<file path="src/rtl/multicycle_controller.sv">
// Main FSM plus ALU/branch decode for a multicycle RV32I datapath; outputs are decoded from the current state.
// Instructions take 3 (branch), 4 (store, ALU, jal, upper) or 5 (load, jalr) cycles from FETCH.
module multicycle_controller #(
  parameter logic [3:0] RESET_STATE = 4'd0
) (
  input  logic       clk,
  input  logic       reset,
  input  logic [6:0] op,
  input  logic [2:0] funct3,
  input  logic       funct7b5,
  input  logic       Zero,
  input  logic       CmpResult,
  output logic       PCWrite,
  output logic       AdrSrc,
  output logic       MemWrite,
  output logic       IRWrite,
  output logic       RegWrite,
  output logic [1:0] ResultSrc,
  output logic [1:0] ALUSrcA,
  output logic [1:0] ALUSrcB,
  output logic [2:0] ALUControl,
  output logic       Unsign,
  output logic [2:0] ImmSrc,
  output logic       Illegal,
  output logic       Retire,
  output logic [3:0] State
);

  typedef enum logic [3:0] {
    S_FETCH    = 4'd0,
    S_DECODE   = 4'd1,
    S_MEMADR   = 4'd2,
    S_MEMREAD  = 4'd3,
    S_MEMWB    = 4'd4,
    S_MEMWRITE = 4'd5,
    S_EXECR    = 4'd6,
    S_EXECI    = 4'd7,
    S_ALUWB    = 4'd8,
    S_BRANCH   = 4'd9,
    S_JAL      = 4'd10,
    S_JALR     = 4'd11,
    S_UPPER    = 4'd12,
    S_TRAP     = 4'd13
  } state_t;

  localparam logic [6:0] OP_LOAD  = 7'b0000011;
  localparam logic [6:0] OP_STORE = 7'b0100011;
  localparam logic [6:0] OP_R     = 7'b0110011;
  localparam logic [6:0] OP_I     = 7'b0010011;
  localparam logic [6:0] OP_BR    = 7'b1100011;
  localparam logic [6:0] OP_JAL   = 7'b1101111;
  localparam logic [6:0] OP_JALR  = 7'b1100111;
  localparam logic [6:0] OP_LUI   = 7'b0110111;
  localparam logic [6:0] OP_AUIPC = 7'b0010111;

  localparam logic [2:0] ALU_ADD = 3'b000;
  localparam logic [2:0] ALU_SUB = 3'b001;
  localparam logic [2:0] ALU_AND = 3'b010;
  localparam logic [2:0] ALU_OR  = 3'b011;
  localparam logic [2:0] ALU_XOR = 3'b100;
  localparam logic [2:0] ALU_SLT = 3'b101;
  localparam logic [2:0] ALU_SLL = 3'b110;
  localparam logic [2:0] ALU_SR  = 3'b111;

  localparam logic [2:0] IMM_I = 3'b000;
  localparam logic [2:0] IMM_S = 3'b001;
  localparam logic [2:0] IMM_B = 3'b010;
  localparam logic [2:0] IMM_J = 3'b011;
  localparam logic [2:0] IMM_U = 3'b100;

  state_t state_q, state_d;
  logic   taken;

  // funct7b5 selects sub only for register-register ops; shifts pass it to the datapath directly.
  function automatic logic [2:0] alu_op(input logic [2:0] f3, input logic sub_sel);
    case (f3)
      3'b000:  alu_op = sub_sel ? ALU_SUB : ALU_ADD;
      3'b001:  alu_op = ALU_SLL;
      3'b010,
      3'b011:  alu_op = ALU_SLT;
      3'b100:  alu_op = ALU_XOR;
      3'b101:  alu_op = ALU_SR;
      3'b110:  alu_op = ALU_OR;
      default: alu_op = ALU_AND;
    endcase
  endfunction

  always_ff @(posedge clk) begin
    if (reset) state_q <= state_t'(RESET_STATE);
    else       state_q <= state_d;
  end

  always_comb begin
    state_d    = S_FETCH;
    PCWrite    = 1'b0;
    AdrSrc     = 1'b0;
    MemWrite   = 1'b0;
    IRWrite    = 1'b0;
    RegWrite   = 1'b0;
    ResultSrc  = 2'b00;
    ALUSrcA    = 2'b00;
    ALUSrcB    = 2'b00;
    ALUControl = ALU_ADD;
    Unsign     = 1'b0;
    ImmSrc     = IMM_I;
    Illegal    = 1'b0;
    Retire     = 1'b0;
    taken      = 1'b0;
    case (state_q)
      S_FETCH: begin
        IRWrite   = 1'b1;
        PCWrite   = 1'b1;
        ALUSrcB   = 2'b10;
        ResultSrc = 2'b10;
        state_d   = S_DECODE;
      end
      S_DECODE: begin
        // ALUOut picks up the branch or jal target while the register file is read.
        ALUSrcA = 2'b01;
        ALUSrcB = 2'b01;
        ImmSrc  = (op == OP_JAL) ? IMM_J : IMM_B;
        case (op)
          OP_LOAD, OP_STORE: state_d = S_MEMADR;
          OP_R:              state_d = S_EXECR;
          OP_I:              state_d = S_EXECI;
          OP_BR:             state_d = S_BRANCH;
          OP_JAL:            state_d = S_JAL;
          OP_JALR:           state_d = S_JALR;
          OP_LUI, OP_AUIPC:  state_d = S_UPPER;
          default:           state_d = S_TRAP;
        endcase
      end
      S_MEMADR: begin
        ALUSrcA = 2'b10;
        ALUSrcB = 2'b01;
        ImmSrc  = (op == OP_LOAD) ? IMM_I : IMM_S;
        state_d = (op == OP_LOAD) ? S_MEMREAD : S_MEMWRITE;
      end
      S_MEMREAD: begin
        AdrSrc  = 1'b1;
        state_d = S_MEMWB;
      end
      S_MEMWB: begin
        ResultSrc = 2'b01;
        RegWrite  = 1'b1;
        Retire    = 1'b1;
      end
      S_MEMWRITE: begin
        AdrSrc   = 1'b1;
        MemWrite = 1'b1;
        Retire   = 1'b1;
      end
      S_EXECR: begin
        ALUSrcA    = 2'b10;
        ALUControl = alu_op(funct3, funct7b5);
        Unsign     = (funct3 == 3'b011);
        state_d    = S_ALUWB;
      end
      S_EXECI: begin
        ALUSrcA    = 2'b10;
        ALUSrcB    = 2'b01;
        ALUControl = alu_op(funct3, 1'b0);
        Unsign     = (funct3 == 3'b011);
        state_d    = S_ALUWB;
      end
      S_ALUWB: begin
        RegWrite = 1'b1;
        Retire   = 1'b1;
      end
      S_BRANCH: begin
        ALUSrcA = 2'b10;
        Retire  = 1'b1;
        // funct3[0] inverts the sense: bne, bge, bgeu.
        case (funct3[2:1])
          2'b00: begin
            ALUControl = ALU_SUB;
            taken      = Zero ^ funct3[0];
          end
          2'b10: begin
            ALUControl = ALU_SLT;
            taken      = CmpResult ^ funct3[0];
          end
          2'b11: begin
            ALUControl = ALU_SLT;
            Unsign     = 1'b1;
            taken      = CmpResult ^ funct3[0];
          end
          default: taken = 1'b0;
        endcase
        PCWrite = taken;
      end
      S_JAL: begin
        ALUSrcA = 2'b01;
        ALUSrcB = 2'b10;
        PCWrite = 1'b1;
        ImmSrc  = IMM_J;
        state_d = S_ALUWB;
      end
      S_JALR: begin
        ALUSrcA = 2'b10;
        ALUSrcB = 2'b01;
        state_d = S_JAL;
      end
      S_UPPER: begin
        ALUSrcA = (op == OP_LUI) ? 2'b11 : 2'b01;
        ALUSrcB = 2'b01;
        ImmSrc  = IMM_U;
        state_d = S_ALUWB;
      end
      S_TRAP: begin
        Illegal = 1'b1;
        state_d = S_TRAP;
      end
      default: state_d = S_FETCH;
    endcase
    // A cycle with reset high must never commit architectural state.
    if (reset) begin
      PCWrite  = 1'b0;
      MemWrite = 1'b0;
      IRWrite  = 1'b0;
      RegWrite = 1'b0;
      Retire   = 1'b0;
    end
  end

  assign State = state_q;

endmodule

</file>
<file path="config.mk">
export PLATFORM = asap7
export DESIGN_NAME = multicycle_controller
export DESIGN_NICKNAME = d
export VERILOG_FILES = /design/src/rtl/multicycle_controller.sv
export SDC_FILE = /design/constraint.sdc
export NUM_CORES = 1
export LEC_CHECK = 0
export ABC_AREA = 1
export BUFFER_PORTS_ARGS = -buffer_cell BUFx2_ASAP7_75t_R
export CAP_MARGIN = 15
export CORE_MARGIN = 1.5
export CORE_UTILIZATION = 35
export CORNER = BC
export DETAILED_ROUTE_END_ITERATION = 6
export GPL_TIMING_DRIVEN = 1
export PLACE_DENSITY = 0.65
export SLEW_MARGIN = 20
export SYNTH_ARGS = -nofsm -noshare
export SYNTH_HDL_FRONTEND = slang
export SYNTH_SLANG_ARGS = --single-unit
</file>
<file path="constraint.sdc">
# times in ps, capacitances in fF
create_clock -name clk -period 400 [get_ports clk]
set_input_delay 40 -clock clk [delete_from_list [all_inputs] [get_ports clk]]
set_output_delay 40 -clock clk [all_outputs]
set_load 0.5 [all_outputs]
</file>
==> results of run 1 <==
-- stage by stage --
step / std cells / total power [W] / setup slack [ps]
after global placement: 196 / 0.000163 / 189
after CTS: 199 / 0.000180 / 160
after global routing: 199 / 0.000187 / 155
final: 199 / 0.000178 / 160
after detailed placement: 196 / 0.000165 / 187
after floorplan: 118 / 0.000132 / 219
-- synth_stat cells --
library cell / count / share of area
AND2x2: 13 / 0.092
AND2x4: 3 / 0.036
AND3x1: 7 / 0.050
AND3x2: 1 / 0.0083
AO21x1: 6 / 0.043
AO21x2: 3 / 0.025
AO221x1: 1 / 0.012
AO22x1: 1 / 0.011
AO32x1: 2 / 0.019
AOI211x1: 1 / 0.014
AOI21x1: 7 / 0.066
BUFx12f: 2 / 0.043
DFFHQNx1: 4 / 0.095
INVx1: 14 / 0.050
INVx2: 2 / 0.0095
INVx3: 1 / 0.0059
INVx4: 1 / 0.0071
INVx5: 1 / 0.0083
INVx8: 1 / 0.012
NAND2x1: 9 / 0.064
NAND2x2: 1 / 0.012
NAND3x1: 2 / 0.026
NOR2x1: 20 / 0.14
NOR2x2: 4 / 0.047
OA211x2: 1 / 0.0095
OA21x2: 1 / 0.0083
OAI21x1: 5 / 0.047
OR2x2: 1 / 0.0071
OR2x6: 1 / 0.014
OR4x1: 1 / 0.0083
OR5x1: 1 / 0.0095
-- power groups by stage --
stage / clock network [W] / logic (W) / registers (W)
final: 0.0000157 / 0.000126 / 0.0000362
after detailed placement: 0 / 0.000128 / 0.0000367
after floorplan: 0 / 0.000101 / 0.0000313
after global routing: 0.0000164 / 0.000133 / 0.0000368
after CTS: 0.0000156 / 0.000128 / 0.0000363
after global placement: 0 / 0.000127 / 0.0000365
-- kinds of logic (layout without fill, tap and decap cells) --
group           count (synthesis)  after routing  synth area share
simple gates                   64             64             0.516
flops                           4              4            0.0947
compound gates                 28             28             0.254
buf+inv                        22             61             0.135
-- cell type report --
| cell class | instances | area, um^2 |
|---|---|---|
| tap | 42 | 1.22 |
| fill | 199 | 17.4 |
| timing repair buffer | 38 | 2.77 |
| clock buffer | 3 | 0.219 |
| multi-input combinational | 92 | 9.49 |
| sequential | 4 | 1.17 |
| inverter | 20 | 1.14 |
-- worst register-to-register path, stage delays in order, from the launching register on --
cell	delay (ps)
DFFHQNx1	65
INVx8	14
NOR2x1	12
AO21x1	20
AO21x2	26
AOI21x1	13
-- how the worst max path moves through the flow --
stage / from / endpoint / slack (ps) / cells past startpoint
6_report: State[1] / ALUSrcA[1] / 160 / 5
5_1_grt: State[1] / ALUSrcA[1] / 155 / 5
4_1_cts: State[1] / ALUSrcA[1] / 160 / 5
3_5_place_dp: State[1] / ALUSrcA[1] / 187 / 5
3_3_place_gp: State[1] / ALUSrcA[1] / 189 / 5
2_1_floorplan: State[2] / ALUSrcA[1] / 219 / 5
-- routing by layer --
metal	wire length, um	part of all wire
M2	112	0.41
M3	121	0.44
M4	28	0.10
M5	13	0.047
M6	0	0
M7	0	0
==> summary.md, run 1 <==
| Metric | Value |
|---|---|
| Outcome | completed |
| Largest net degree at the start of global routing | 8 |
| Layout Nets | 174 |
| Synth unique cells | 31 |
| Final std cell area, no fill | 16.0 um^2 |
| Num rows | 21 |
| Fin. max-slew vios | 0 |
| Layout Utilization | 0.480 |
| GR Util M2 | 0.0887 |
| Layout area overhead | 29.9% |
| Final ANT Viol Nets | 0 |
| Hold Path End | State[0] |
| Final wirelength | roughly 280 um |
| Final setup violation count | 0 |
| Avg Synthesized Cell Area | approximately 0.10 um^2 |
| Leading cell type in the layout, fill and taps excluded | BUFx2 |
| Critical Path Start Type | flop |
| Total track usage | 0.0422 |
| Slew Limit Headroom | 0.758 |
| Hold WS | 39.7 ps |
| Die height | 8.93 um |
| Period utilisation layout | 0.600 |
| RSZ-0062 raised after global routing | no |
| Internal cell power | 0.0000987 W |
| Post-Syn Area | roughly 12 um^2 |
| Antenna cells | 0 |
| Reg clk slew, reported paths | a little over 7 ps |
| Post_cts resized | 0 |
| Worst Hold Class | in2reg |
| I/O pin cnt | 39 |
| Fin crit period | 240 ps |
| CP top delay family | simple AND/OR/NAND/NOR gates |
| Worst R2R End | State[2] |
| Post-route DRC | 0 |
| Global routing usage on M3 | 0.0855 |
| Maximum vdd drop | 6980 uV |
| Syn nets | 133 |
| Clock buffers created by TritonCTS | 3 |
| First-pass GRT wire length | 449 um |
| Drt initial violations | 16 |
| Wirelength per Cell | around 1.4 um |
| Vias in the first global route | 1,071 |
| Slew @ Worst Pin | 77.6 ps |
| PwrDens | 11,100 nW/um^2 |
| LEAKAGE | 10.7 nW |
| Crit path largest cell delay | 68 ps |
| M4 usage | 0.0146 |
| CTS tree | built |
| Critical path, cell by cell | NOR2x1 -> AND2x2 -> OR4x1 -> AO21x2 -> BUFx2 |
| Sw frac | 0.446 |
| Hold_buf cts | 0 |
| Die W | 8.93 um |
| Worst path bufs/invs | 1 |
| Worst Hold Depth | 3 |
| Die ar. | 79.8 um^2 |
| Flip-flop count of the largest register after layout | 4 |
| YS warnings | 1 |
| Crit path DAT | 200 ps |
| Placed instance area | 15.8 um^2 |
| Clock sink total | 4 |
| Port Buf Inserts | 38 |
| Net Sw Power | between 0.00007 and 0.00008 W |
| Hold path start | reset |
| Root Buffer | BUFx2 |
| Commonest non-fill, non-tap cells in the layout | BUFx2, NOR2x1, INVx1, AND2x2, NAND2x1 |
| Vias/cell | 5.23 |
| DR pass1 iterations | 2 |
| Sequential Power Share | 0.204 |
| Gpl congestion | 0.460 |
| Combinational Power Share | 0.708 |
| Final setup skew | 0.861 ps |
| Clock latency on the worst-skew pair | 25 ps |
| Vias | 1,040 |
| R2r setup slk | 238 ps |
| Reg2Reg Depth | 5 |
| Max Clk Rate | between 4000 and 5000 MHz |
| GRT busiest layer | M2 |
| Crit Path Max Fanout | 6 |
| Seq/Total Area, Yosys | 0.0947 |
| Clock Tree Buf Depth | 2 |
| GRT Residual Overflow | 0 |
| CP required | about 360 ps |
| Layout cell share with drive strength beyond 1 | 0.484 |
| CP Capture Type | output port |
| Critical path type | reg2out |
| DP HPWL | about 250 um |
| Hold Fails Final Rpt | 0 |
| Max_cap viols | 0 |
| Starting density of the core | 0.369 |
| Core Box Area | 33.4 um^2 |
| Synth Instances | between 100 and 150 |
| R2r startpoint | State[1] |
| Clock power frac | 0.088 |
| Slowest stage cell, crit path | DFFHQNx1 |
| Setup TNS | 0 ps |
| H-tree Lvls | 1 |
| Seq cells post-synth | 4 |
| Setup Buffers After CTS | 0 |
Power figures use the tool's default switching activity.
==> run 2, diff against run 1 <==
- PLACE_DENSITY: 0.65 -> 0.67
- clock period: 400 -> 200 ps (I/O delays scaled with it)
==> run 2 against run 1 <==
Against the previous run:
- count of clock-buffer cells in the layout unchanged
- sequential share of layout area down 0.33 points
- non-clock buffer count up 9
- final cell count is 4.5% higher
- critical path depth grew 1
- sequential cell count unchanged
- worst hold slack got worse by 18 ps
- via count grew 6.1%
- first-iteration DRC count is 31% lower
- register-to-register slack worse by 200 ps
- critical path type unchanged
- largest cell class unchanged
==> summary.md, run 2 (synthesis gave the netlist of run 1 again) <==
| Metric | Value |
|---|---|
| Dpl cells | 198 (was 196) |
| I/O pin cnt | 39 (unchanged) |
| Fin. max-slew vios | 0 (unchanged) |
| Hold_buf cts | 0 (unchanged) |
| Layout cell share with drive strength beyond 1 | 0.542 (was 0.484) |
| LEAKAGE | 12.6 nW (was 10.7 nW) |
| Outcome | completed (unchanged) |
| Drt initial violations | 11 (was 16) |
| Tot Pwr | 0.000395 W (was 0.000178 W) |
| Largest net degree at the start of global routing | 7 (was 8) |
| Core Box Area | 33.4 um^2 (unchanged) |
| DP HPWL | 258 um (was 254 um) |
| Placement Setup Slack | 19.9 ps (was 187 ps) |
| Worst Hold Class | in2reg (unchanged) |
| Hold Fails Final Rpt | 0 (unchanged) |
| Final setup margin | 3.42 ps (was 160 ps) |
| H-tree Lvls | 1 (unchanged) |
| Final wirelength | 294 um (was 275 um) |
| Clock buffers created by TritonCTS | 3 (unchanged) |
| Reg clk slew, reported paths | 7 ps (about the same) |
| Crit path DAT | 177 ps (was 200 ps) |
| Critical path, cell by cell | INVx4 -> NOR2x2 -> AND2x4 -> OR4x1 -> AO21x2 -> BUFx2 (was NOR2x1 -> AND2x2 -> OR4x1 -> AO21x2 -> BUFx2) |
| Fill cells | 188 (was 199) |
| CP required | 180 ps (was 360 ps) |
| Vias | 1,103 (was 1,040) |
| GRT Residual Overflow | 0 (unchanged) |
| Root Buffer | BUFx2 (unchanged) |
| Slew @ Worst Pin | 43.4 ps (was 77.6 ps) |
| Final std cell area, no fill | 17.4 um^2 (was 16.0 um^2) |
| Port Buf Inserts | 38 (unchanged) |
| First-pass GRT wire length | 468 um (was 449 um) |
| Vias/cell | 5.30 (was 5.23) |
| Starting density of the core | 0.369 (unchanged) |
| CP top delay family | simple AND/OR/NAND/NOR gates (unchanged) |
| Gpl congestion | 0.465 (was 0.460) |
| CTS tree | built (unchanged) |
| Total track usage | 0.0444 (was 0.0422) |
| Antenna cells | 0 (unchanged) |
| Period utilisation layout | 0.983 |
| Die W | 8.93 um (unchanged) |
| Clock latency on the worst-skew pair | 25 ps (about the same) |
| Final Non-Filler Cells | 208 (was 199) |
| Layout area overhead | 41.3% (was 29.9%) |
| Flip-flop count of the largest register after layout | 4 (unchanged) |
| Commonest non-fill, non-tap cells in the layout | BUFx2, NOR2x1, INVx1, AND2x2, NAND2x1 (unchanged) |
| Final setup skew | 0.779 ps (was 0.861 ps) |
| Critical Path Start Type | flop (unchanged) |
| Crit path largest cell delay | 50 ps (was 68 ps) |
| Worst path bufs/invs | 2 (was 1) |
| Max Clk Rate | approximately 5100 MHz |
| Num rows | 21 (unchanged) |
| Slew Limit Headroom | 0.864 (was 0.758) |
| PwrDens | 22,700 nW/um^2 (was 11,100 nW/um^2) |
| Fin crit period | 197 ps |
| Post-route DRC | 0 (unchanged) |
| Max_cap viols | 0 (unchanged) |
| Final setup violation count | 0 (unchanged) |
| Leading cell type in the layout, fill and taps excluded | BUFx2 (unchanged) |
| Slowest stage cell, crit path | DFFHQNx2 (was DFFHQNx1) |
| Critical path type | reg2out (unchanged) |
| Wirelength per Cell | 1.41 um (was 1.38 um) |
| Clock Tree Buf Depth | 2 (unchanged) |
| CP Capture Type | output port (unchanged) |
| Layout Nets | 183 (was 174) |
| Placed instance area | 16.0 um^2 (was 15.8 um^2) |
| Die ar. | 79.8 um^2 (unchanged) |
| Maximum vdd drop | 17,000 uV (was 6980 uV) |
| Final ANT Viol Nets | 0 (unchanged) |
| Clock sink total | 4 (unchanged) |
| DR pass1 iterations | 2 (unchanged) |
| Crit Path Max Fanout | 6 (unchanged) |
| Die height | 8.93 um (unchanged) |
| Vias in the first global route | 1,071 (unchanged) |
## run 2: report_power, final
| part | internal (W) | switching (W) |
|---|---|---|
| logic | 0.000155 | 0.000137 |
| clock network | 0.0000197 | 0.0000116 |
| registers | 0.0000491 | 0.0000235 |
| total | 0.000224 | 0.000172 |
## run 2: stage by stage
stage / TNS (ps) / hold slack (ps) / util
2_1_floorplan: 0 / 29.2 / -
3_3_place_gp: 0 / 46.2 / 0.478
3_5_place_dp: 0 / 46.8 / 0.478
4_1_cts: 0 / 21.4 / 0.495
5_1_grt: -1.95 / 22.8 / 0.522
6_report: 0 / 21.4 / 0.522
## run 2: worst paths after layout
kind | startpoint | to | slack (ps) | cells after the start
worst max register to register | State[3] | State[1] | 36 | 6
worst min register to register | State[2] | State[0] | 77 | 3
worst max-delay path | State[2] | ALUSrcA[1] | 3 | 6
worst min-delay path | reset | State[1] | 21 | 3
## run 2: final cells by class
cell class	count	area [um^2]	area share
clock buffers	3	0.219	0.0126
inverters	20	1.14	0.0653
multi-input cells	92	9.89	0.568
well taps	42	1.22	0.0704
repair buffers	47	3.73	0.214
flip-flops and latches	4	1.21	0.0695
## run 2: per-layer routing
layer / vias to the layer above / wire length [um] / global-route usage
M1: 480 / - / -
M2: 557 / 113 / 0.0914
M3: 52 / 140 / 0.0931
M4: 14 / 31 / 0.0161
M5: 0 / 9 / 0.0150
M6: 0 / 0 / 0
M7: - / 0 / 0
## run 2: timing repair
item                       in CTS  in global routing
setup endpoints to repair       2                  2
resized for setup               5                  6
setup buffers                   1                  6
pin swaps                       0                  4
## run 2: tightest hold or removal path, cell delays in order
cell and delay [ps]:
BUFx2 12, AO21x2 16, AOI21x1 7
